## src/rtl/bird_pkg.sv

```systemverilog
// Shared types and constant helpers for the bird physics unit.
package bird_pkg;

    typedef enum logic [2:0] {
        ST_IDLE    = 3'd0,
        ST_PLAY    = 3'd1,
        ST_HIT     = 3'd2,
        ST_RESPAWN = 3'd3,
        ST_OVER    = 3'd4
    } bird_state_t;

    localparam int PIX_W = 32;

    // Fixed-point register width: 32 pixel bits, FRAC fraction bits, plus sign and carry headroom.
    function automatic int fix_width(input int frac);
        return PIX_W + frac + 2;
    endfunction

    function automatic int log2_floor(input int value);
        int r;
        r = 0;
        for (int i = 0; i < 32; i++) begin
            if ((value >> i) > 1) begin
                r = i + 1;
            end
        end
        return r;
    endfunction

endpackage

```

## src/rtl/bird_edge_latch.sv

```systemverilog
// Rising-edge detector with a sticky request that survives until the next frame tick.
module bird_edge_latch (
    input  logic clk,
    input  logic reset,
    input  logic start_of_frame,
    input  logic key,
    output logic req
);

    logic prev_r;
    logic pend_r;
    logic rise_s;

    assign rise_s = key & ~prev_r;
    // An edge arriving on the tick clock itself is still honoured by that tick.
    assign req    = pend_r | rise_s;

    // Edge history and sticky request, consumed by the frame tick.
    always_ff @(posedge clk or posedge reset) begin
        if (reset) begin
            prev_r <= 1'b0;
            pend_r <= 1'b0;
        end else begin
            prev_r <= key;
            if (start_of_frame) begin
                pend_r <= 1'b0;
            end else begin
                pend_r <= pend_r | rise_s;
            end
        end
    end

endmodule

```

## src/rtl/bird_physics_unit.sv

```systemverilog
// Bird vertical physics (fixed-point y/v, gravity, flap, terminal velocity) and game-flow FSM.
module bird_physics_unit
    import bird_pkg::*;
#(
    parameter int START_X       = 100,
    parameter int START_Y       = 200,
    parameter int FLOOR_Y       = 440,
    parameter int BIRD_H        = 32,
    parameter int FRAC          = 4,
    parameter int GRAVITY       = 6,
    parameter int FLAP_VEL      = 80,
    parameter int MAX_VEL       = 128,
    parameter int LIVES         = 3,
    parameter int INVULN_FRAMES = 60,
    parameter int BLINK_PERIOD  = 8
) (
    input  logic        clk,
    input  logic        reset,
    input  logic        startOfFrame,
    input  logic        flap_key,
    input  logic        start_key,
    input  logic        collision,
    output logic [31:0] topLeft_x_bird,
    output logic [31:0] topLeft_y_bird,
    output logic [15:0] velocity,
    output logic [2:0]  state,
    output logic [2:0]  lives,
    output logic        bird_visible,
    output logic        game_over
);

    localparam int FW        = fix_width(FRAC);
    localparam int BLINK_BIT = log2_floor(BLINK_PERIOD);
    localparam int CNT_A     = $clog2(INVULN_FRAMES) + 1;
    localparam int CNT_W     = (CNT_A > BLINK_BIT + 1) ? CNT_A : BLINK_BIT + 1;

    localparam logic signed [FW-1:0]  START_FIX  = FW'(START_Y) <<< FRAC;
    localparam logic signed [FW-1:0]  FLOOR_FIX  = FW'(FLOOR_Y - BIRD_H) <<< FRAC;
    localparam logic signed [15:0]    GRAV_V     = 16'(GRAVITY);
    localparam logic signed [15:0]    FLAP_V     = 16'(FLAP_VEL);
    localparam logic signed [15:0]    MAX_V      = 16'(MAX_VEL);
    localparam logic [CNT_W-1:0]      CNT_LAST   = CNT_W'(INVULN_FRAMES - 1);
    localparam logic [2:0]            LIVES_INIT = 3'(LIVES);

    bird_state_t              state_r;
    bird_state_t              state_n;
    logic signed [FW-1:0]     y_r;
    logic signed [FW-1:0]     y_n;
    logic signed [FW-1:0]     y_sum_s;
    logic signed [FW-1:0]     y_phys_s;
    logic signed [15:0]       v_r;
    logic signed [15:0]       v_n;
    logic signed [16:0]       v_sum_s;
    logic signed [15:0]       v_grav_s;
    logic signed [15:0]       v_cand_s;
    logic signed [15:0]       v_phys_s;
    logic [2:0]               lives_r;
    logic [2:0]               lives_n;
    logic [CNT_W-1:0]         cnt_r;
    logic [CNT_W-1:0]         cnt_n;
    logic                     vis_r;
    logic                     vis_n;
    logic                     over_r;
    logic                     over_n;
    logic                     flap_req_s;
    logic                     start_req_s;
    logic                     hit_req_s;
    logic                     flap_ok_s;
    logic                     floor_hit_s;

    bird_edge_latch u_flap_latch (
        .clk            (clk),
        .reset          (reset),
        .start_of_frame (startOfFrame),
        .key            (flap_key),
        .req            (flap_req_s)
    );

    bird_edge_latch u_start_latch (
        .clk            (clk),
        .reset          (reset),
        .start_of_frame (startOfFrame),
        .key            (start_key),
        .req            (start_req_s)
    );

    bird_edge_latch u_hit_latch (
        .clk            (clk),
        .reset          (reset),
        .start_of_frame (startOfFrame),
        .key            (collision),
        .req            (hit_req_s)
    );

    // Candidate physics step: velocity update, position integrate, ceiling and floor clamps.
    always_comb begin
        v_sum_s = 17'(v_r) + 17'(GRAV_V);
        if (v_sum_s > 17'(MAX_V)) begin
            v_grav_s = MAX_V;
        end else begin
            v_grav_s = v_sum_s[15:0];
        end

        case (state_r)
            ST_IDLE: flap_ok_s = flap_req_s;
            ST_PLAY: flap_ok_s = flap_req_s & ~hit_req_s;
            default: flap_ok_s = 1'b0;
        endcase

        // Leaving IDLE on start alone integrates with zero velocity.
        if (flap_ok_s) begin
            v_cand_s = -FLAP_V;
        end else if (state_r == ST_IDLE) begin
            v_cand_s = 16'sd0;
        end else begin
            v_cand_s = v_grav_s;
        end

        y_sum_s = y_r + FW'(v_cand_s);
        if (y_sum_s[FW-1]) begin
            y_phys_s    = '0;
            v_phys_s    = 16'sd0;
            floor_hit_s = 1'b0;
        end else if (y_sum_s >= FLOOR_FIX) begin
            y_phys_s    = FLOOR_FIX;
            v_phys_s    = v_cand_s;
            floor_hit_s = 1'b1;
        end else begin
            y_phys_s    = y_sum_s;
            v_phys_s    = v_cand_s;
            floor_hit_s = 1'b0;
        end
    end

    // Next-state logic for the game-flow FSM.
    always_comb begin
        case (state_r)
            ST_IDLE: begin
                if (flap_req_s | start_req_s) begin
                    state_n = ST_PLAY;
                end else begin
                    state_n = ST_IDLE;
                end
            end
            ST_PLAY: begin
                if (hit_req_s | floor_hit_s) begin
                    state_n = ST_HIT;
                end else begin
                    state_n = ST_PLAY;
                end
            end
            ST_HIT: begin
                if (!floor_hit_s) begin
                    state_n = ST_HIT;
                end else if (lives_r == 3'd0) begin
                    state_n = ST_OVER;
                end else begin
                    state_n = ST_RESPAWN;
                end
            end
            ST_RESPAWN: begin
                if (cnt_r == CNT_LAST) begin
                    state_n = ST_PLAY;
                end else begin
                    state_n = ST_RESPAWN;
                end
            end
            ST_OVER: begin
                if (start_req_s) begin
                    state_n = ST_IDLE;
                end else begin
                    state_n = ST_OVER;
                end
            end
            default: state_n = ST_IDLE;
        endcase
    end

    // Datapath and output next values chosen by the current state.
    always_comb begin
        y_n     = y_r;
        v_n     = v_r;
        lives_n = lives_r;
        cnt_n   = cnt_r;
        vis_n   = 1'b1;
        over_n  = (state_n == ST_OVER);
        case (state_r)
            ST_IDLE: begin
                if (flap_req_s | start_req_s) begin
                    y_n = y_phys_s;
                    v_n = v_phys_s;
                end else begin
                    y_n = y_r;
                end
            end
            ST_PLAY: begin
                y_n = y_phys_s;
                v_n = v_phys_s;
                if ((hit_req_s | floor_hit_s) && (lives_r != 3'd0)) begin
                    lives_n = lives_r - 3'd1;
                end else begin
                    lives_n = lives_r;
                end
            end
            ST_HIT: begin
                if (floor_hit_s && (lives_r != 3'd0)) begin
                    y_n   = START_FIX;
                    v_n   = 16'sd0;
                    cnt_n = '0;
                end else begin
                    y_n = y_phys_s;
                    v_n = v_phys_s;
                end
            end
            ST_RESPAWN: begin
                if (cnt_r == CNT_LAST) begin
                    cnt_n = '0;
                    vis_n = 1'b1;
                end else begin
                    cnt_n = cnt_r + CNT_W'(1);
                    vis_n = ~cnt_n[BLINK_BIT];
                end
            end
            ST_OVER: begin
                if (start_req_s) begin
                    lives_n = LIVES_INIT;
                    y_n     = START_FIX;
                    v_n     = 16'sd0;
                end else begin
                    lives_n = lives_r;
                end
            end
            default: begin
                y_n = y_r;
            end
        endcase
    end

    // State and datapath registers; everything advances only on the frame tick.
    always_ff @(posedge clk or posedge reset) begin
        if (reset) begin
            state_r <= ST_IDLE;
            y_r     <= START_FIX;
            v_r     <= 16'sd0;
            lives_r <= LIVES_INIT;
            cnt_r   <= '0;
            vis_r   <= 1'b1;
            over_r  <= 1'b0;
        end else if (startOfFrame) begin
            state_r <= state_n;
            y_r     <= y_n;
            v_r     <= v_n;
            lives_r <= lives_n;
            cnt_r   <= cnt_n;
            vis_r   <= vis_n;
            over_r  <= over_n;
        end
    end

    assign topLeft_x_bird = 32'(START_X);
    assign topLeft_y_bird = y_r[FRAC+31:FRAC];
    assign velocity       = v_r;
    assign state          = state_r;
    assign lives          = lives_r;
    assign bird_visible   = vis_r;
    assign game_over      = over_r;

endmodule

```

## config.mk

```make
export PLATFORM = asap7
export DESIGN_NAME = bird_physics_unit
export DESIGN_NICKNAME = d
export VERILOG_FILES = /design/src/rtl/bird_pkg.sv /design/src/rtl/bird_edge_latch.sv /design/src/rtl/bird_physics_unit.sv
export SDC_FILE = /design/constraint.sdc
export NUM_CORES = 1
export LEC_CHECK = 0
export BUFFER_PORTS_ARGS = -buffer_cell BUFx2_ASAP7_75t_R
export CORE_ASPECT_RATIO = 0.8
export CORE_MARGIN = 1.2
export CORE_UTILIZATION = 39
export CORNER = WC
export CTS_BUF_LIST = BUFx16f_ASAP7_75t_R
export DETAILED_ROUTE_END_ITERATION = 7
export PLACE_DENSITY_LB_ADDON = 0.12
export SLEW_MARGIN = 20
export SYNTH_ARGS = -nofsm -noshare
export SYNTH_HDL_FRONTEND = slang
export SYNTH_SLANG_ARGS = --single-unit
export TNS_END_PERCENT = 100
```

## constraint.sdc

```tcl
# times in ps, capacitances in fF
create_clock -name clk -period 1461 [get_ports clk]
set_clock_uncertainty 15 [all_clocks]
set_input_delay 219.15 -clock clk [delete_from_list [all_inputs] [get_ports clk]]
set_output_delay 219.15 -clock clk [all_outputs]
set_load 10 [all_outputs]
```

## asap7_excerpts/config.mk

```make
# From asap7/config.mk (excerpt)
# A value set with ?= is a default, which the design's own settings replace.
export DONT_USE_CELLS          = *x1p*_ASAP7* *xp*_ASAP7*
export DONT_USE_CELLS          += SDF* ICG*
export PLACE_DENSITY ?= 0.60
export MIN_ROUTING_LAYER       ?= M2
export MIN_CLK_ROUTING_LAYER   ?= M4
export MAX_ROUTING_LAYER       ?= M7
```

## asap7_excerpts/tech.lef

```lef
# From asap7/lef/asap7_tech_1x_201209.lef (excerpt)
LAYER M2
  TYPE ROUTING ;
  DIRECTION HORIZONTAL ;
  WIDTH 0.018 ;
  PITCH 0.045 0.036 ;
END M2
LAYER M3
  TYPE ROUTING ;
  DIRECTION VERTICAL ;
  PITCH 0.036 ;
  WIDTH 0.018 ;
END M3
LAYER M4
  TYPE ROUTING ;
  DIRECTION HORIZONTAL ;
  PITCH 0.048 ;
  WIDTH 0.024 ;
END M4
LAYER M5
  TYPE ROUTING ;
  DIRECTION VERTICAL ;
  PITCH 0.048 ;
  WIDTH 0.024 ;
END M5
LAYER M6
  TYPE ROUTING ;
  DIRECTION HORIZONTAL ;
  PITCH 0.064 ;
  WIDTH 0.032 ;
END M6
LAYER M7
  TYPE ROUTING ;
  DIRECTION VERTICAL ;
  PITCH 0.064 ;
  WIDTH 0.032 ;
  TYPE ROUTING ;
  DIRECTION VERTICAL ;
END M7
# From asap7/lef/asap7sc7p5t_28_R_1x_220121a.lef (excerpt)
SITE asap7sc7p5t
  CLASS CORE ;
  SIZE 0.054 BY 0.270 ;
END asap7sc7p5t
```

## asap7_excerpts/setRC.tcl

```tcl
# From asap7/setRC.tcl (excerpt)
# Resistance in kohm and capacitance in fF, per um of wire. Final timing uses extracted values instead.
set_layer_rc -layer M2 -resistance 4.62311E-02 -capacitance 1.84542E-01
set_layer_rc -layer M3 -resistance 3.63251E-02 -capacitance 1.53955E-01
set_layer_rc -layer M4 -resistance 2.03083E-02 -capacitance 1.89434E-01
set_layer_rc -layer M5 -resistance 1.93005E-02 -capacitance 1.71593E-01
set_layer_rc -layer M6 -resistance 1.18619E-02 -capacitance 1.76146E-01
set_layer_rc -layer M7 -resistance 1.25311E-02 -capacitance 1.47030E-01
set_wire_rc -signal -resistance 3.23151E-02 -capacitance 1.73323E-01
set_wire_rc -clock -resistance 5.13971E-02 -capacitance 1.44549E-01
```

## asap7_excerpts/cells.lib

```liberty
/* An excerpt, not the whole library; the values are those that the flow read. It holds, for a
   selection of cell families, the type with the most total area after synthesis of the first run.
   Some cells of the worst setup path after synthesis of the first run are included. Some of that
   path's arcs have their delay table, with only the index points near the path's slews and loads.
   Of an arc's conditions, only those that set its delay on the path are kept. The other tables are
   samples, cut to their first index points. All files have the units and conditions of the first.
   Other cells, attributes and tables are omitted. */
/* asap7/lib/NLDM/asap7sc7p5t_AO_RVT_SS_nldm_211120.lib.gz */
library (asap7sc7p5t_AO_RVT_SS_nldm_211120) {
  delay_model : table_lookup;
  capacitive_load_unit (1,ff);
  leakage_power_unit : "1pW";
  time_unit : "1ps";
  voltage_unit : "1V";
  nom_temperature : 100;
  nom_voltage : 0.63;
  operating_conditions (PVT_0P63V_100C) {
    process : 1;
    temperature : 100;
    voltage : 0.63;
  }
  lu_table_template (delay_template_7x7_x1) {
    variable_1 : input_net_transition;
    variable_2 : total_output_net_capacitance;
  }
  cell (AO221x1_ASAP7_75t_R) {
    area : 0.1458;
    pin (Y) {
      direction : output;
      function : "(A1 * A2) + (B1 * B2) + (C)";
      timing () {
        related_pin : "C";
        timing_sense : positive_unate;
        timing_type : combinational;
        when : "(A1 * !A2 * !B1 * !B2)";
        cell_rise (delay_template_7x7_x1) {
          index_1 ("20, 40, 80");
          index_2 ("0.72, 1.44, 2.88");
          values ( \
            "30.7377, 35.8764, 45.4425", \
            "37.6827, 42.827, 52.3969", \
            "48.2371, 53.541, 63.1745" \
          );
        }
      }
    }
    pin (A1) {
      direction : input;
      capacitance : 0.437155;
    }
    pin (A2) {
      direction : input;
      capacitance : 0.404668;
    }
    pin (B1) {
      direction : input;
      capacitance : 0.483656;
    }
    pin (B2) {
      direction : input;
      capacitance : 0.451061;
    }
    pin (C) {
      direction : input;
      capacitance : 0.447895;
    }
  }
}
/* asap7/lib/NLDM/asap7sc7p5t_INVBUF_RVT_SS_nldm_220122.lib.gz */
library (asap7sc7p5t_INVBUF_RVT_SS_nldm_211120) {
  lu_table_template (delay_template_7x7_x1) {
    variable_1 : input_net_transition;
    variable_2 : total_output_net_capacitance;
  }
  cell (BUFx2_ASAP7_75t_R) {
    area : 0.0729;
    leakage_power () {
      value : 1885.9;
    }
    pin (Y) {
      direction : output;
      function : "A";
    }
    pin (A) {
      direction : input;
      capacitance : 0.5065;
    }
  }
  cell (BUFx6f_ASAP7_75t_R) {
    area : 0.1458;
    pin (Y) {
      direction : output;
      function : "A";
      timing () {
        related_pin : "A";
        timing_sense : positive_unate;
        timing_type : combinational;
        cell_fall (delay_template_7x7_x1) {
          index_1 ("10, 20");
          index_2 ("2.88, 5.76, 11.52");
          values ( \
            "25.3251, 28.6431, 34.2268", \
            "28.8082, 32.1925, 37.8381" \
          );
        }
      }
    }
    pin (A) {
      direction : input;
      capacitance : 1.11924;
    }
  }
}
/* asap7/lib/NLDM/asap7sc7p5t_OA_RVT_SS_nldm_211120.lib.gz */
library (asap7sc7p5t_OA_RVT_SS_nldm_211120) {
  lu_table_template (delay_template_7x7_x1) {
    variable_1 : input_net_transition;
    variable_2 : total_output_net_capacitance;
  }
  cell (OAI22x1_ASAP7_75t_R) {
    area : 0.1458;
    pin (Y) {
      direction : output;
      function : "(!A1 * !A2) + (!B1 * !B2)";
      timing () {
        related_pin : "B1";
        timing_sense : negative_unate;
        timing_type : combinational;
        when : "(A1 * A2 * !B2)";
        cell_rise (delay_template_7x7_x1) {
          index_1 ("20, 40, 80");
          index_2 ("0.72, 1.44");
          values ( \
            "21.4183, 26.0464", \
            "25.8588, 31.0012", \
            "32.1424, 38.3522" \
          );
        }
      }
    }
    pin (A1) {
      direction : input;
      capacitance : 0.986373;
    }
    pin (A2) {
      direction : input;
      capacitance : 1.12479;
    }
    pin (B1) {
      direction : input;
      capacitance : 0.900174;
    }
    pin (B2) {
      direction : input;
      capacitance : 1.03847;
    }
  }
}
/* asap7/lib/NLDM/asap7sc7p5t_SEQ_RVT_SS_nldm_220123.lib */
library (asap7sc7p5t_SEQ_RVT_SS_nldm_220123) {
  lu_table_template (delay_template_7x7) {
    variable_1 : input_net_transition;
    variable_2 : total_output_net_capacitance;
  }
  power_lut_template (passive_power_template_7x1) {
    variable_1 : input_transition_time;
  }
  cell (DFFASRHQNx1_ASAP7_75t_R) {
    area : 0.37908;
    leakage_power () {
      value : 4004.39;
    }
    pin (QN) {
      direction : output;
      function : "IQN";
      timing () {
        related_pin : "CLK";
        timing_sense : non_unate;
        timing_type : rising_edge;
        cell_fall (delay_template_7x7) {
          index_1 ("5, 10");
          index_2 ("1.44, 2.88, 5.76");
          values ( \
            "89.6984, 103.894, 124.444", \
            "91.5516, 105.75, 126.286" \
          );
        }
      }
    }
    pin (CLK) {
      direction : input;
      capacitance : 0.433982;
      internal_power () {
        when : "(!D * !RESETN * !SETN * !QN)";
        rise_power (passive_power_template_7x1) {
          index_1 ("5, 10, 20");
          values ( \
            "0.212268, 0.210696, 0.208206" \
          );
        }
      }
    }
    pin (D) {
      direction : input;
      capacitance : 0.527811;
    }
    pin (RESETN) {
      direction : input;
      capacitance : 0.704025;
    }
    pin (SETN) {
      direction : input;
      capacitance : 1.02641;
    }
    ff (IQN,IQNN) {
      clear : "!SETN";
      clocked_on : "CLK";
      next_state : "!D";
      preset : "!RESETN";
    }
  }
}
/* asap7/lib/NLDM/asap7sc7p5t_SIMPLE_RVT_SS_nldm_211120.lib.gz */
library (asap7sc7p5t_SIMPLE_RVT_SS_nldm_211120) {
  lu_table_template (delay_template_7x7_x1) {
    variable_1 : input_net_transition;
    variable_2 : total_output_net_capacitance;
  }
  cell (FAx1_ASAP7_75t_R) {
    area : 0.20412;
    pin (CON) {
      direction : output;
      function : "(!A * !B) + (!A * !CI) + (!B * !CI)";
      timing () {
        related_pin : "B";
        timing_sense : negative_unate;
        timing_type : combinational;
        when : "(!A * CI)";
        cell_rise (delay_template_7x7_x1) {
          index_1 ("20, 40");
          index_2 ("1.44, 2.88");
          values ( \
            "44.8425, 63.7825", \
            "50.8346, 69.5097" \
          );
        }
      }
    }
    pin (SN) {
      direction : output;
      function : "(A * B * !CI) + (A * !B * CI) + (!A * B * CI) + (!A * !B * !CI)";
    }
    pin (A) {
      direction : input;
      capacitance : 1.68142;
    }
    pin (B) {
      direction : input;
      capacitance : 1.83977;
    }
    pin (CI) {
      direction : input;
      capacitance : 1.3961;
    }
  }
  cell (NAND2x2_ASAP7_75t_R) {
    area : 0.1458;
    pin (Y) {
      direction : output;
      function : "(!A) + (!B)";
      timing () {
        related_pin : "A";
        timing_sense : negative_unate;
        timing_type : combinational;
        cell_fall (delay_template_7x7_x1) {
          index_1 ("10, 20, 40, 80");
          index_2 ("2.88, 5.76");
          values ( \
            "15.1628, 21.5337", \
            "17.9546, 24.353", \
            "22.2711, 29.5477", \
            "28.4405, 37.457" \
          );
        }
      }
    }
    pin (A) {
      direction : input;
      capacitance : 1.79122;
    }
    pin (B) {
      direction : input;
      capacitance : 1.91095;
    }
  }
  cell (OR3x1_ASAP7_75t_R) {
    area : 0.08748;
    pin (Y) {
      direction : output;
      function : "(A) + (B) + (C)";
      timing () {
        related_pin : "C";
        timing_sense : positive_unate;
        timing_type : combinational;
        cell_fall (delay_template_7x7_x1) {
          index_1 ("10, 20, 40, 80");
          index_2 ("0.72, 1.44");
          values ( \
            "44.2832, 49.8127", \
            "46.2898, 51.8108", \
            "49.9615, 55.4759", \
            "55.8616, 61.5917" \
          );
        }
      }
    }
    pin (A) {
      direction : input;
      capacitance : 0.549179;
    }
    pin (B) {
      direction : input;
      capacitance : 0.510903;
    }
    pin (C) {
      direction : input;
      capacitance : 0.511424;
    }
  }
  cell (XNOR2x2_ASAP7_75t_R) {
    area : 0.16038;
    leakage_power () {
      value : 3279.96;
    }
    pin (Y) {
      direction : output;
      function : "(A * B) + (!A * !B)";
    }
    pin (A) {
      direction : input;
      capacitance : 0.902191;
    }
    pin (B) {
      direction : input;
      capacitance : 0.858791;
    }
  }
}
```

### The excerpt's cells in the synthesized netlist of the first run

Cells by type
* DFFASRHQNx1: count 49, area of all instances 18.575 um^2
* BUFx2: count 83, area of all instances 6.051 um^2
* XNOR2x2: count 25, area of all instances 4.010 um^2
* OAI22x1: count 24, area of all instances 3.499 um^2
* OR3x1: count 27, area of all instances 2.362 um^2
* AO221x1: count 7, area of all instances 1.021 um^2
* BUFx6f: count 4, area of all instances 0.583 um^2
* FAx1: count 1, area of all instances 0.204 um^2
* NAND2x2: count 1, area of all instances 0.146 um^2
* types not in the excerpt (37): count 355, area of all instances 35.648 um^2
* total: count 576, area of all instances 72.098 um^2

### Worst setup path after synthesis of the first run, arc by arc

No wires, ideal clock.

* path type: register to register
* clock arrival at the launching flip-flop: 0.0 ps

Arc by arc
* DFFASRHQNx1: arc CLK->QN, edge in and out rise->fall, input transition 0.0 ps, fanout 7, load capacitance 3.89 fF, cell delay 109.2 ps
* INVx1: arc A->Y, edge in and out fall->rise, input transition 69.5 ps, fanout 8, load capacitance 13.57 fF, cell delay 116.3 ps
* OR3x1: arc C->Y, edge in and out rise->rise, input transition 198.1 ps, fanout 2, load capacitance 0.95 fF, cell delay 57.3 ps
* BUFx2: arc A->Y, edge in and out rise->rise, input transition 23.4 ps, fanout 10, load capacitance 6.16 fF, cell delay 47.3 ps
* NAND2x1: arc A->Y, edge in and out rise->fall, input transition 49.1 ps, fanout 2, load capacitance 0.97 fF, cell delay 21.0 ps
* OA31x2: arc B1->Y, edge in and out fall->fall, input transition 21.8 ps, fanout 8, load capacitance 5.02 fF, cell delay 59.7 ps
* BUFx2: arc A->Y, edge in and out fall->fall, input transition 37.7 ps, fanout 10, load capacitance 5.60 fF, cell delay 51.3 ps
* OR3x1: arc C->Y, edge in and out fall->fall, input transition 35.0 ps, fanout 1, load capacitance 0.51 fF, cell delay 47.4 ps
* BUFx2: arc A->Y, edge in and out fall->fall, input transition 19.8 ps, fanout 2, load capacitance 2.87 fF, cell delay 37.5 ps
* FAx1: arc B->CON, edge in and out fall->rise, input transition 21.8 ps, fanout 4, load capacitance 2.38 fF, cell delay 57.8 ps
* OA21x2: arc A1->Y, edge in and out rise->rise, input transition 103.6 ps, fanout 1, load capacitance 0.53 fF, cell delay 52.6 ps
* AND4x1: arc D->Y, edge in and out rise->rise, input transition 16.2 ps, fanout 2, load capacitance 1.26 fF, cell delay 50.6 ps
* AO221x1: arc C->Y, edge in and out rise->rise, input transition 32.3 ps, fanout 2, load capacitance 1.85 fF, cell delay 42.9 ps
* AO31x2: arc A2->Y, edge in and out rise->rise, input transition 36.6 ps, fanout 4, load capacitance 3.35 fF, cell delay 45.5 ps
* AO211x2: arc A1->Y, edge in and out rise->rise, input transition 33.1 ps, fanout 2, load capacitance 1.59 fF, cell delay 48.4 ps
* AND5x1: arc E->Y, edge in and out rise->rise, input transition 22.0 ps, fanout 2, load capacitance 1.59 fF, cell delay 67.9 ps
* AO211x2: arc A1->Y, edge in and out rise->rise, input transition 37.4 ps, fanout 4, load capacitance 3.77 fF, cell delay 58.6 ps
* NAND2x2: arc A->Y, edge in and out rise->fall, input transition 36.7 ps, fanout 8, load capacitance 4.50 fF, cell delay 25.6 ps
* AO21x1: arc A1->Y, edge in and out fall->fall, input transition 38.9 ps, fanout 1, load capacitance 1.12 fF, cell delay 42.2 ps
* BUFx6f: arc A->Y, edge in and out fall->fall, input transition 19.4 ps, fanout 8, load capacitance 7.40 fF, cell delay 33.6 ps
* BUFx6f: arc A->Y, edge in and out fall->fall, input transition 19.7 ps, fanout 10, load capacitance 8.98 fF, cell delay 35.2 ps
* OAI22x1: arc B1->Y, edge in and out fall->rise, input transition 22.3 ps, fanout 1, load capacitance 0.53 fF, cell delay 20.7 ps

* arrival: 1128.6 ps
* data required time: 1405.0 ps
* slack: 276.4 ps

==> reports/results.env, run 1 <==
RUN_STATUS='finished, final reports clean'
ROWS=44
PATH_MAX_FANOUT=17
YS.FLOP_TYPE='DFFASRHQNx1_ASAP7_75t_R'
GRT_PASS1_WL_UM=2530
SYNTH-ASYNC-RESET-RATIO_PCT=100
POST_CTS_HOLD_BUFFER_COUNT=0
DESIGN_POWER_TOTAL_mW=0.357
CTS_ROOT_BUF='BUFx16f_ASAP7_75t_R'
FINAL-MAX-SLEW-VIOLATION-COUNT=0
VIAS_PER_CELL=7.42
CTS_SETUP_BUFFERS=0
REG2REGPATHDEPTH=18
ENDPOINT_KIND='flip-flop'
DRC_ERRORS=0
SETUP_VIOLATIONS=0
SYNTHXORXNORAREAFRAC_PCT=5.78
WORST-SLEW-PIN-TRANSITION_PS=221
LAYOUT-DRIVE-GT1-SHARE_PCT=29.2
MAX_FREQ_MHz=813
GRT_START_MAX_NET_PINS=30
INSERTION_DELAY_PS=59
VIAS=5410
POST_SYNTH.CELL_AREA_AVG_UM2=0.125
FIN_TNS_SETUP_PS=0
SYNTHSIMPLEGATEAREAFRAC_PCT=23.3
NUMBER_OF_HOLD_VIOLATIONS_IN_THE_FINAL_REPORT=0
CTS_BUFFERS=5
POST-DP-HPWL_UM=1340
FINALWEIGHTEDCONGESTION=0.569
CLKTRANSATPATHREGS_PS=19
POWER_DENSITY_nW_PER_UM2=4610
DETAILROUTE.WIRELENGTH.M3_UM=760
ROUTEDWLPERCELL_UM=2.31
SYNTHESIS.INSTANCES=576
YS_TYPES=46
M4ROUTEDLENGTH_UM=136
DETAILEDROUTE.FIRSTPASSITERATIONCOUNT=4
DIE_SPAN_X_UM=17.6
GR-USAGE-ALL-LAYERS_PCT=7.79
LEAKAGE_nW=783
CP.ARRIVAL_PS=1238
POST_SYNTHESIS_COMPOUND_GATE_AREA_FRACTION_PCT=29.2
LAYOUT.FILLER_CELLS=949
TYPE_OF_THE_WORST_SETUP_PATH='reg -> reg'
TOTAL_CONGESTION_OVERFLOW_AFTER_GLOBAL_ROUTING=0
NETLIST_AREA_UM2=72.1
IO_BUFFERS=38
SYNTH-ADDER-AREA-SHARE_PCT=2.65
RELSLEWSLACK_PCT=30.9
FIRST_ITER_VIOLATIONS=179
HOLDCRITPATHCLASS='reg -> reg'
FIRST_GLOBAL_VIAS=4730
DIE_OUTLINE_AREA_UM2=256
LAYOUT.NETS=647
WORST_IR_DROP_VDD_uV=1140
MAX-CLOCK-PATH-BUFFERS=2
NUM_IO_PINS=94
COREAREA_UM2=180
INSERTEDDIODECOUNT=0
YS_WARN_COUNT=1
H-TREE-DEPTH=2
POST_CTS_RESIZE_COUNT=0
RSZ0062_AT_GRT='no'
DOMINANT_COMBINATIONAL_CELL_FAMILY_BY_AREA_AFTER_SYNTHESIS='compound AO/OA/AOI/OAI gates'
WP_DATA_REQUIRED_PS=1470
SETUP.REG_TO_REG.WORST_SLACK_PS=231
DRT_WL_TOTAL_UM=1690
SYNTH_SEQUENTIAL_AREA_RATIO_PCT=25.8
SYNTH-SEQ-CELLS=49
CAP_VIOL_MAX_COUNT=0
ROUTE.LAYER.M2.WL_UM=732
CRIT_PATH_LAUNCH_TYPE='flip-flop'
HEIGHT_OF_THE_CHIP_UM=14.6
FINAL_WORST_PATH_PERIOD_NEED_PS=1230
FINAL.PERIOD_UTILIZATION_PCT=84.2
ANT_NETS=0
SYNTHTOLAYOUTAREAGROWTH_PCT=7.54
HOLDPATHSTAGES=1
INITIAL_CORE_UTIL_PCT=40.1
TRITONCTS='built'
CLOCK-SINKS=49
## synthesized netlist by cell type, types with 2 or more instances
master,number,share of area (%)
OR2x2_ASAP7_75t_R,15,1.8
OAI21x1_ASAP7_75t_R,15,2.4
OA31x2_ASAP7_75t_R,9,2.7
AO211x2_ASAP7_75t_R,4,1.3
AND5x1_ASAP7_75t_R,3,0.49
NAND2x1_ASAP7_75t_R,27,3.3
DFFASRHQNx1_ASAP7_75t_R,49,26
AO31x2_ASAP7_75t_R,4,1.3
AND4x1_ASAP7_75t_R,6,0.85
OR4x2_ASAP7_75t_R,4,0.65
BUFx2_ASAP7_75t_R,83,8.4
NOR2x1_ASAP7_75t_R,17,2.1
AND2x2_ASAP7_75t_R,20,2.4
OA22x2_ASAP7_75t_R,5,1.0
OAI22x1_ASAP7_75t_R,24,4.9
XNOR2x2_ASAP7_75t_R,25,5.6
OR3x1_ASAP7_75t_R,27,3.3
AO221x1_ASAP7_75t_R,7,1.4
INVx1_ASAP7_75t_R,62,3.8
AOI21x1_ASAP7_75t_R,10,1.6
OR4x1_ASAP7_75t_R,10,1.4
AOI22x1_ASAP7_75t_R,4,0.81
OA21x2_ASAP7_75t_R,21,3.0
NAND3x1_ASAP7_75t_R,7,1.6
AOI211x1_ASAP7_75t_R,3,0.73
MAJx2_ASAP7_75t_R,13,2.4
AO21x1_ASAP7_75t_R,38,4.6
AND3x1_ASAP7_75t_R,23,2.8
AOI221x1_ASAP7_75t_R,5,1.4
BUFx6f_ASAP7_75t_R,4,0.81
AO32x1_ASAP7_75t_R,2,0.32
NOR3x1_ASAP7_75t_R,7,1.6
OA211x2_ASAP7_75t_R,8,1.3
OR5x1_ASAP7_75t_R,3,0.49
## cell usage in the layout, fill, tap and decap left out, types with 10 or more instances in the layout
| master | count |
|---|---|
| OR2x2_ASAP7_75t_R | 15 |
| DFFASRHQNx1_ASAP7_75t_R | 49 |
| AND2x2_ASAP7_75t_R | 20 |
| INVx1_ASAP7_75t_R | 61 |
| AND3x1_ASAP7_75t_R | 23 |
| OAI21x1_ASAP7_75t_R | 15 |
| OA21x2_ASAP7_75t_R | 21 |
| NAND2x1_ASAP7_75t_R | 27 |
| OR3x1_ASAP7_75t_R | 27 |
| OR4x1_ASAP7_75t_R | 10 |
| AO21x1_ASAP7_75t_R | 38 |
| XNOR2x2_ASAP7_75t_R | 25 |
| AOI21x1_ASAP7_75t_R | 10 |
| MAJx2_ASAP7_75t_R | 13 |
| BUFx2_ASAP7_75t_R | 41 |
| OAI22x1_ASAP7_75t_R | 24 |
| TIELOx1_ASAP7_75t_R | 52 |
| TIEHIx1_ASAP7_75t_R | 52 |
| NOR2x1_ASAP7_75t_R | 17 |
## state kept, by name, summed over array words and instances (netlist names)
signal	flops
lives	3
u_hit_latch.pend_r	1
y_r	13
velocity	16
u_start_latch.prev_r	1
u_flap_latch.prev_r	1
u_flap_latch.pend_r	1
cnt_r	7
u_hit_latch.prev_r	1
bird_visible	1
u_start_latch.pend_r	1
state	3
## routing by layer
layer,global-route usage [%],vias up,part of all wire (%)
M7,0,-,0
M5,2.07,0,3.4
M4,2.12,66,8.1
M1,-,1989,-
M6,0,0,0
M2,19.9,3048,43
M3,14.0,307,45
## worst paths after layout
path,endpoint,startpoint
setup / recovery,velocity[1],velocity[7]
hold / removal,bird_visible,bird_visible
setup reg to reg,velocity[1],velocity[7]
hold reg to reg,bird_visible,bird_visible
max in group asynchronous,y_r[10],reset
min in group asynchronous,u_hit_latch.prev_r,reset
## stage by stage
step / util [%] / hold slack, ps / instance area [µm²] / setup slack (ps) / cells
after global routing: 43.2 / 71.8 / 77.5 / 194 / 729
after detailed placement: 42.0 / 68.4 / 75.4 / 242 / 719
after CTS: 43.0 / 68.4 / 77.3 / 243 / 727
after global placement: 42.0 / 67.3 / 75.4 / 253 / 719
after floorplan: - / 64.2 / 76.6 / 276 / 678
final: 43.2 / 68.0 / 77.5 / 231 / 729
## critical path, stage by stage, from the launching register on
cell and delay [ps]:
DFFASRHQNx1_ASAP7_75t_R 129, OR4x2_ASAP7_75t_R 98, OR2x2_ASAP7_75t_R 50, OR3x1_ASAP7_75t_R 58, AO21x1_ASAP7_75t_R 48, OA31x2_ASAP7_75t_R 74
OR3x1_ASAP7_75t_R 73, FAx1_ASAP7_75t_R 68, OA21x2_ASAP7_75t_R 54, AND4x1_ASAP7_75t_R 52, AO221x1_ASAP7_75t_R 45, AO31x2_ASAP7_75t_R 49
AO211x2_ASAP7_75t_R 51, AND5x1_ASAP7_75t_R 69, AO211x2_ASAP7_75t_R 60, NAND2x2_ASAP7_75t_R 30, AO21x1_ASAP7_75t_R 41, BUFx2_ASAP7_75t_R 73
OAI22x1_ASAP7_75t_R 37
## cells by family after synthesis
group | after synthesis
AOI/OAI and AO/OA | 161
xor gates and xnor gates | 26
adders and majority gates | 14
buffers and inverters | 151
DFF | 49
other | 2
and+or+nand+nor | 173
## final cells by class
cell class	count	area (µm²)	area share, %
clock inverter	3	0.262	0.338
inverter	63	2.78	3.59
clock buffer	5	1.60	2.07
multi-input combinational	374	43.9	56.7
tie	104	4.55	5.87
tap	88	2.57	3.31
sequential	49	18.6	24.0
timing repair buffer	43	3.25	4.19
## power by group
part,internal (mW),switching (mW)
clock network,0.0193,0.0132
registers,0.0425,0.0191
logic,0.0984,0.164
total,0.160,0.196
No activity file was read; power rests on OpenSTA's default activity.
==> run 2, diff against run 1 <==
--- a/config.mk
+++ b/config.mk
@@ -5,6 +5,7 @@
 export SDC_FILE = /design/constraint.sdc
 export NUM_CORES = 1
 export LEC_CHECK = 0
+export ABC_AREA = 1
 export BUFFER_PORTS_ARGS = -buffer_cell BUFx2_ASAP7_75t_R
 export CORE_ASPECT_RATIO = 0.8
 export CORE_MARGIN = 1.2
==> constraint.sdc (replaced) <==
# times in ps, capacitances in fF
create_clock -name clk -period 1120 [get_ports clk]
set_clock_uncertainty 15 [all_clocks]
set_input_delay 168 -clock clk [delete_from_list [all_inputs] [get_ports clk]]
set_output_delay 168 -clock clk [all_outputs]
set_load 10 [all_outputs]
==> run 2 against run 1 <==
Utilization down 0.10 points. Hold slack lost 0.20 ps. Register-to-register slack got worse by 170 ps. Area after synthesis increased by 3.1%. Flip-flop and latch count did not move. Count of clock-buffer cells in the layout unchanged. Die area increased by 2.7%. Non-clock buffer count rose by 9. First-iteration DRC count shrank 44%. Worst setup slack got worse by 170 ps. Critical path type unchanged. Critical endpoint is now lives[1]. Largest cell class unchanged. Largest power group unchanged. Highest routed layer unchanged.
==> reports/results.env, run 2 <==
CLKTRANSATPATHREGS_PS=20  # was 19 ps
FIN_TNS_SETUP_PS=0  # unchanged
LAYOUT-DRIVE-GT1-SHARE_PCT=20.6  # was 29.2%
FIRST_GLOBAL_VIAS=4848  # was 4730
INITIAL_CORE_UTIL_PCT=39.8  # was 40.1%
SYNTH_SEQUENTIAL_AREA_RATIO_PCT=25.0  # was 25.8%
DIE_OUTLINE_AREA_UM2=263  # was 256 µm²
CTS_SETUP_BUFFERS=0  # unchanged
DRC_ERRORS=0  # unchanged
CRITPATHMOSTFREQUENTCELL='NAND2x1_ASAP7_75t_R'
SYNTH.CELLS.MOST_FREQUENT='INVx1_ASAP7_75t_R, BUFx2_ASAP7_75t_R, NOR2x1_ASAP7_75t_R'  # was BUFx2_ASAP7_75t_R, INVx1_ASAP7_75t_R, DFFASRHQNx1_ASAP7_75t_R
POST_CTS_RESIZE_COUNT=0  # unchanged
CTS_ROOT_BUF='BUFx16f_ASAP7_75t_R'  # unchanged
NUM_IO_PINS=94  # unchanged
SYNTHTOLAYOUTAREAGROWTH_PCT=8.29  # was 7.54%
YS.FLOP_TYPE='DFFASRHQNx1_ASAP7_75t_R'  # unchanged
SETUP_VIOLATIONS=0  # unchanged
CP.ARRIVAL_PS=1069  # was 1238 ps
ANT_NETS=0  # unchanged
YS_WARN_COUNT=1  # unchanged
LAYOUT.NETS=719  # was 647
COREAREA_UM2=187  # was 180 µm²
HOLDCRITPATHCLASS='reg -> reg'  # unchanged
LARGEST_REGISTER_FFS=16  # unchanged
LAYOUT.FILLER_CELLS=1000  # was 949
POST-DP-HPWL_UM=1330  # was 1340 µm
POST_CTS_HOLD_BUFFER_COUNT=0  # unchanged
MAX_STAGE_DELAY_PS=90  # was 129 ps
NETLIST_AREA_UM2=74.4  # was 72.1 µm²
GRT_START_MAX_NET_PINS=35  # was 30
VIAS=5242  # was 5410
SYNTH_TOP_CELLS_BY_AREA='DFFASRHQNx1_ASAP7_75t_R, BUFx2_ASAP7_75t_R, XOR2x2_ASAP7_75t_R, NOR2x1_ASAP7_75t_R, NAND2x1_ASAP7_75t_R'  # was DFFASRHQNx1_ASAP7_75t_R, BUFx2_ASAP7_75t_R, XNOR2x2_ASAP7_75t_R, OAI22x1_ASAP7_75t_R, AO21x1_ASAP7_75t_R
TOTAL_CONGESTION_OVERFLOW_AFTER_GLOBAL_ROUTING=0  # unchanged
SETUP.REG_TO_REG.WORST_SLACK_PS=63  # was 231 ps
FINALHOLDWORSTSLACK_PS=67.8  # was 68.0 ps
DIE_SPAN_X_UM=17.8  # was 17.6 µm
SYNTHESIS.INSTANCES=639  # was 576
IO_BUFFERS=38  # unchanged
RELSLEWSLACK_PCT=36.1  # was 30.9%
POST-SYNTH-TOP-COUNT-CELL='INVx1_ASAP7_75t_R'  # was BUFx2_ASAP7_75t_R
DETAILEDROUTE.FIRSTPASSITERATIONCOUNT=4  # unchanged
INSERTION_DELAY_PS=59  # about the same
CRIT_PATH_LAUNCH_TYPE='flip-flop'  # unchanged
CLOCK-SINKS=49  # unchanged
POST_SYNTH.CELL_AREA_AVG_UM2=0.116  # was 0.125 µm²
SYNTH-SEQ-CELLS=49  # unchanged
SYNTH-ASYNC-RESET-RATIO_PCT=100  # unchanged
WORST-SLEW-PIN-TRANSITION_PS=205  # was 221 ps
YS_TYPES=33  # was 46
MAX_FREQ_MHz=946  # was 813 MHz
ROUTEDWLPERCELL_UM=2.01  # was 2.31 µm
ROWS=45  # was 44
REGISTER_AREA_UM2=18.6  # unchanged
TYPE_OF_THE_WORST_SETUP_PATH='reg -> reg'  # unchanged
INSERTEDDIODECOUNT=0  # unchanged
POWER_DENSITY_nW_PER_UM2=5610  # was 4610 nW/µm²
VIAS_PER_CELL=6.54  # was 7.42
TRITONCTS='built'  # unchanged
GRT_PASS1_WL_UM=2500  # was 2530 µm
FINAL_WORST_PATH_PERIOD_NEED_PS=1057  # was 1230 ps
SYNTHDOMINANTAREACELLTYPE='DFFASRHQNx1_ASAP7_75t_R'  # unchanged
HEIGHT_OF_THE_CHIP_UM=14.8  # was 14.6 µm
DRT_WL_TOTAL_UM=1610  # was 1690 µm
FINAL.PERIOD_UTILIZATION_PCT=94.4  # was 84.2%
MULTI_INPUT_COMB_AREA_UM2=44.1  # was 43.9 µm²
WP_DATA_REQUIRED_PS=1132  # was 1470 ps
POST-SYNTH-TOP-AREA-FRACTION_PCT=25.0  # was 25.8%
RUN_STATUS='finished, final reports clean'  # unchanged
LEAKAGE_nW=793  # was 783 nW
FINAL-MAX-SLEW-VIOLATION-COUNT=0  # unchanged
CP_SLOWEST_CELL='DFFASRHQNx1_ASAP7_75t_R'  # unchanged
NUMBER_OF_HOLD_VIOLATIONS_IN_THE_FINAL_REPORT=0  # unchanged
CTS_BUFFERS=5  # unchanged
LAYOUT_COMMON_CELLS='INVx1_ASAP7_75t_R, NOR2x1_ASAP7_75t_R, NAND2x1_ASAP7_75t_R'  # was INVx1_ASAP7_75t_R, TIELOx1_ASAP7_75t_R, TIEHIx1_ASAP7_75t_R
FINALWEIGHTEDCONGESTION=0.569  # about the same
WORST_IR_DROP_VDD_uV=1600  # was 1140 µV
MAX-CLOCK-PATH-BUFFERS=2  # unchanged
GR-USAGE-ALL-LAYERS_PCT=7.49  # was 7.79%
LAYOUT_COMMONEST_CELL='INVx1_ASAP7_75t_R'  # unchanged
RSZ0062_AT_GRT='no'  # unchanged
H-TREE-DEPTH=2  # unchanged
CAP_VIOL_MAX_COUNT=0  # unchanged
ENDPOINT_KIND='flip-flop'  # unchanged
PATH_MAX_FANOUT=15  # was 17
FIRST_ITER_VIOLATIONS=101  # was 179
[run 2: changes by cell type in the layout (fill, tap and decap cells not counted), moves of 12 or more]
cell                 before  now
MAJx2_ASAP7_75t_R        13    1
OR2x2_ASAP7_75t_R        15    0
OR3x1_ASAP7_75t_R        27   14
NAND3x1_ASAP7_75t_R       7   22
NOR2x1_ASAP7_75t_R       17   59
AOI21x1_ASAP7_75t_R      10   42
OAI21x1_ASAP7_75t_R      15   41
OA21x2_ASAP7_75t_R       21    6
XOR2x2_ASAP7_75t_R        1   33
AO21x1_ASAP7_75t_R       38   17
NAND2x1_ASAP7_75t_R      27   58
INVx1_ASAP7_75t_R        61  104
XNOR2x2_ASAP7_75t_R      25    0
[run 2: power breakdown]
group | leakage (nW) | switching (mW) | internal (mW) | total [mW]
logic | 652 | 0.231 | 0.113 | 0.345
clock network | 38.0 | 0.0170 | 0.0248 | 0.0419
registers | 103 | 0.0146 | 0.0497 | 0.0644
[run 2: final timing paths]
path                        startpoint            to  cells after the start
setup / recovery           velocity[3]      lives[1]                     25
hold / removal                cnt_r[3]      cnt_r[3]                      1
setup reg to reg           velocity[3]      lives[1]                     25
hold reg to reg               cnt_r[3]      cnt_r[3]                      1
max in group asynchronous        reset      lives[1]                      3
min in group asynchronous        reset  velocity[13]                      2
[run 2: kinds of logic after synthesis]
kind of cell    share of synthesized area [%]
flops                                    25.0
xor+xnor                                 7.12
buf+inv                                  15.6
simple gates                             29.4
compound gates                           22.4
fa+ha+maj                               0.451
other cells                             0.118
[run 2: final cells by class]
type                            count  area share, %
Tap cell                           90           3.26
Multi-Input combinational cell    390           54.7
Clock inverter                      2          0.471
Tie cell                          104           5.65
Clock buffer                        5           1.99
Timing Repair Buffer               52           4.73
Sequential cell                    49           23.1
Inverter                          110           6.10
[run 2: critical path, delay by kind of cell, from the launching register on]
| family | cells | cell delay [ps] |
|---|---|---|
| AO/OA/AOI/OAI | 8 | 235 |
| XOR/XNOR | 2 | 110 |
| buffers and inverters | 3 | 151 |
| flip-flops | 1 | 90 |
| AND/OR/NAND/NOR | 12 | 414 |
[run 2: layer usage]
| layer | wire (µm) | global-route usage, % | vias up |
|---|---|---|---|
| M2 | 708 | 18.8 | 2946 |
| M7 | 0 | 0 | - |
| M6 | 0 | 0 | 0 |
| M5 | 50 | 1.82 | 0 |
| M3 | 729 | 13.9 | 244 |
| M1 | - | - | 2000 |
| M4 | 123 | 1.91 | 52 |
[run 2: through the flow]
step                util (%)  area, µm²  std cells  worst slack, ps  power [mW]
CTS                     43.1       80.5        802             58.6       0.454
global placement        42.0       78.5        795             59.4       0.411
floorplan                  -       78.8        741             37.2       0.379
global route            43.1       80.5        802             2.22       0.472
finish                  43.1       80.5        802             63.1       0.452
detailed placement      42.0       78.5        795             50.7       0.411
==> run 3, diff against run 2 <==
--- a/config.mk
+++ b/config.mk
@@ -13,6 +13,7 @@
 export CORNER = WC
 export CTS_BUF_LIST = BUFx16f_ASAP7_75t_R
 export DETAILED_ROUTE_END_ITERATION = 7
+export MAX_ROUTING_LAYER = M5
 export PLACE_DENSITY_LB_ADDON = 0.12
 export SLEW_MARGIN = 20
 export SYNTH_ARGS = -nofsm -noshare
==> run 3 against run 2 <==
Register-to-register slack got worse by 6 ps. Sequential share of layout area is 0.096 points lower. Via count decreased by 0.63%. First-iteration DRC count grew 3.0%. Final cell count rose by 0.50%. Critical path depth decreased by 2. Highest routed layer unchanged.
==> reports/results.env, run 3 (same netlist as run 2, synthesis figures left out) <==
SWSHARE_PCT=58.2  # was 58.3%
CTS_ROOT_BUF='BUFx16f_ASAP7_75t_R'  # unchanged
RELSLEWSLACK_PCT=32.1  # was 36.1%
CAP_VIOL_MAX_COUNT=0  # unchanged
VIAS_PER_CELL=6.46  # was 6.54
ANT_NETS=0  # unchanged
MAX_STAGE_DELAY_PS=90  # about the same
CRIT_BUF_INV=1  # was 3
M4ROUTEDLENGTH_UM=102  # was 123 µm
ROWS=45  # unchanged
NUM_IO_PINS=94  # unchanged
POWER_DENSITY_nW_PER_UM2=5620  # was 5610 nW/µm²
ENDPOINT_KIND='flip-flop'  # unchanged
HOLDCRITPATHCLASS='reg -> reg'  # unchanged
CLKPWRFRAC_PCT=9.4  # was 9.3%
CTS_BUFFERS=5  # unchanged
VIAS=5209  # was 5242
POSTLAYOUTCOREUTIL_PCT=43.2  # was 43.1%
LARGEST_REGISTER_FFS=16  # unchanged
ROUTEDWLPERCELL_UM=2.01  # about the same
RUN_STATUS='finished, final reports clean'  # unchanged
INSERTION_DELAY_PS=60  # was 59 ps
LAYOUT_COMMONEST_CELL='INVx1_ASAP7_75t_R'  # unchanged
INTERNAL_CELL_POWER_mW=0.189  # was 0.188 mW
FINALWEIGHTEDCONGESTION=0.632  # was 0.569
DRC_ERRORS=0  # unchanged
LAYOUT-DRIVE-GT1-SHARE_PCT=21.1  # was 20.6%
POST-DP-HPWL_UM=1350  # was 1330 µm
WP_DATA_REQUIRED_PS=1122  # was 1132 ps
FIN_TNS_SETUP_PS=0  # unchanged
INITIAL_CORE_UTIL_PCT=39.8  # unchanged
RSZ0062_AT_GRT='no'  # unchanged
GRT_START_MAX_NET_PINS=35  # unchanged
DRT_WL_TOTAL_UM=1620  # was 1610 µm
FIRST_ITER_VIOLATIONS=104  # was 101
P_COMB_SHARE_PCT=76.6  # was 76.5%
MAX_FREQ_MHz=941  # was 946 MHz
SETUP.REG_TO_REG.WORST_SLACK_PS=58  # was 63 ps
INSERTEDDIODECOUNT=0  # unchanged
CLOCK-SINKS=49  # unchanged
LAYOUT.NETS=722  # was 719
SYNTHTOLAYOUTAREAGROWTH_PCT=8.75  # was 8.29%
DIE_OUTLINE_AREA_UM2=263  # unchanged
DETAILEDROUTE.FIRSTPASSITERATIONCOUNT=4  # unchanged
H-TREE-DEPTH=2  # unchanged
TYPE_OF_THE_WORST_SETUP_PATH='reg -> reg'  # unchanged
SETUP_VIOLATIONS=0  # unchanged
CLKTRANSATPATHREGS_PS=20  # about the same
PATH_CELLS='NOR2x1, NAND2x2, NOR2x2, AOI21x1, NOR2x2, NOR2x1, NAND3x1, OAI21x1, BUFx2, AOI21x1, XOR2x2, NAND2x1, NOR2x1, NAND3x1, NAND2x1, XOR2x2, NAND2x1, AOI21x1, OAI21x1, NOR2x2, NAND2x2, NAND2x2, OAI22x1'
CRIT_PATH_LAUNCH_TYPE='flip-flop'  # unchanged
LEAKAGE_nW=799  # was 793 nW
COREAREA_UM2=187  # unchanged
NUMBER_OF_HOLD_VIOLATIONS_IN_THE_FINAL_REPORT=0  # unchanged
LAYOUT.FILLER_CELLS=1030  # was 1000
ROUTE.LAYER.M2.WL_UM=739  # was 708 µm
SEQ_POWER_SHARE_PCT=14.0  # was 14.3%
PATH_MAX_FANOUT=17  # was 15
FINAL.PERIOD_UTILIZATION_PCT=94.9  # was 94.4%
DETAILROUTE.WIRELENGTH.M3_UM=716  # was 729 µm
FINAL_WORST_PATH_PERIOD_NEED_PS=1062  # was 1057 ps
POST_CTS_HOLD_BUFFER_COUNT=0  # unchanged
CP_SLOWEST_CELL='DFFASRHQNx1_ASAP7_75t_R'  # unchanged
TOTAL_CONGESTION_OVERFLOW_AFTER_GLOBAL_ROUTING=0  # unchanged
GR-USAGE-ALL-LAYERS_PCT=9.86  # was 7.49%
WORST-SLEW-PIN-TRANSITION_PS=217  # was 205 ps
IO_BUFFERS=38  # unchanged
NETSWITCHINGPOWER_mW=0.264  # was 0.263 mW
FINAL-MAX-SLEW-VIOLATION-COUNT=0  # unchanged
GRT_PASS1_WL_UM=2550  # was 2500 µm
TRITONCTS='built'  # unchanged
LAYOUT_COMMON_CELLS='INVx1_ASAP7_75t_R, NOR2x1_ASAP7_75t_R, NAND2x1_ASAP7_75t_R'  # unchanged
WORST_IR_DROP_VDD_uV=1790  # was 1600 µV
CP.ARRIVAL_PS=1065  # was 1069 ps
CRITICAL-PATH-TOP-DELAY-FAMILY='simple AND/OR/NAND/NOR gates'  # unchanged
DIE_SPAN_X_UM=17.8  # unchanged
MAX-CLOCK-PATH-BUFFERS=2  # unchanged
FIRST_GLOBAL_VIAS=4971  # was 4848
HEIGHT_OF_THE_CHIP_UM=14.8  # unchanged
-- run 3: area by class of cell --
| type | instances | area (µm²) | share of cell area (%) |
|---|---|---|---|
| Multi-Input combinational cell | 390 | 44.1 | 54.5 |
| Sequential cell | 49 | 18.6 | 23.0 |
| Inverter | 110 | 4.91 | 6.08 |
| Tie cell | 104 | 4.55 | 5.63 |
| Timing Repair Buffer | 55 | 4.04 | 4.99 |
| Tap cell | 90 | 2.62 | 3.25 |
| Clock buffer | 5 | 1.60 | 1.98 |
| Clock inverter | 3 | 0.481 | 0.595 |
-- run 3: worst register-to-register path: stages (launching register included) --
cell and delay, ps:
DFFASRHQNx1_ASAP7_75t_R 90, NOR2x1_ASAP7_75t_R 43, NAND2x2_ASAP7_75t_R 58, NOR2x2_ASAP7_75t_R 45
AOI21x1_ASAP7_75t_R 34, NOR2x2_ASAP7_75t_R 27, NOR2x1_ASAP7_75t_R 24, NAND3x1_ASAP7_75t_R 18
OAI21x1_ASAP7_75t_R 45, BUFx2_ASAP7_75t_R 68, AOI21x1_ASAP7_75t_R 43, XOR2x2_ASAP7_75t_R 68
NAND2x1_ASAP7_75t_R 38, NOR2x1_ASAP7_75t_R 45, NAND3x1_ASAP7_75t_R 48, NAND2x1_ASAP7_75t_R 22
XOR2x2_ASAP7_75t_R 43, NAND2x1_ASAP7_75t_R 20, AOI21x1_ASAP7_75t_R 21, OAI21x1_ASAP7_75t_R 36
NOR2x2_ASAP7_75t_R 35, NAND2x2_ASAP7_75t_R 35, NAND2x2_ASAP7_75t_R 59, OAI22x1_ASAP7_75t_R 40
-- run 3: path summary, 6_finish.rpt --
kind                             startpoint            to  cells past startpoint
worst max register to register  velocity[3]        y_r[8]                     23
worst max-delay path            velocity[3]        y_r[8]                     23
worst min register to register     cnt_r[3]      cnt_r[3]                      1
min in group asynchronous             reset  velocity[13]                      2
worst min-delay path               cnt_r[3]      cnt_r[3]                      1
max in group asynchronous             reset      lives[0]                      3
-- run 3: timing repair --
action | in CTS | in global routing
setup buffers | 0 | 0
gates resized for setup | 0 | 1
setup endpoints to repair | 0 | 2
-- run 3: layer usage --
metal | track usage, % | part of all wire [%] | vias to the layer above
M3 | 14.2 | 44 | 254
M5 | 2.06 | 3.6 | 0
M1 | - | - | 2007
M6 | - | 0 | 0
M2 | 19.0 | 46 | 2893
M7 | - | 0 | -
M4 | 1.62 | 6.3 | 55
-- run 3: stage by stage --
stage	hold WS (ps)	setup WS (ps)	power, mW	std cells	cell area [µm²]
6_report	66.8	57.6	0.454	806	80.9
3_3_place_gp	67.2	63.7	0.411	798	78.8
2_1_floorplan	64.4	37.2	0.379	741	78.8
3_5_place_dp	67.5	51.7	0.412	798	78.8
4_1_cts	67.4	49.5	0.456	806	80.8
5_1_grt	71.2	8.28	0.474	806	80.9
-- run 3: power groups by stage --
stage	Sequential, mW	Combinational [mW]	Clock, mW
4_1_cts	0.0639	0.348	0.0435
3_3_place_gp	0.0642	0.347	0
5_1_grt	0.0649	0.364	0.0450
3_5_place_dp	0.0645	0.347	0
2_1_floorplan	0.0632	0.316	0
6_report	0.0636	0.348	0.0426
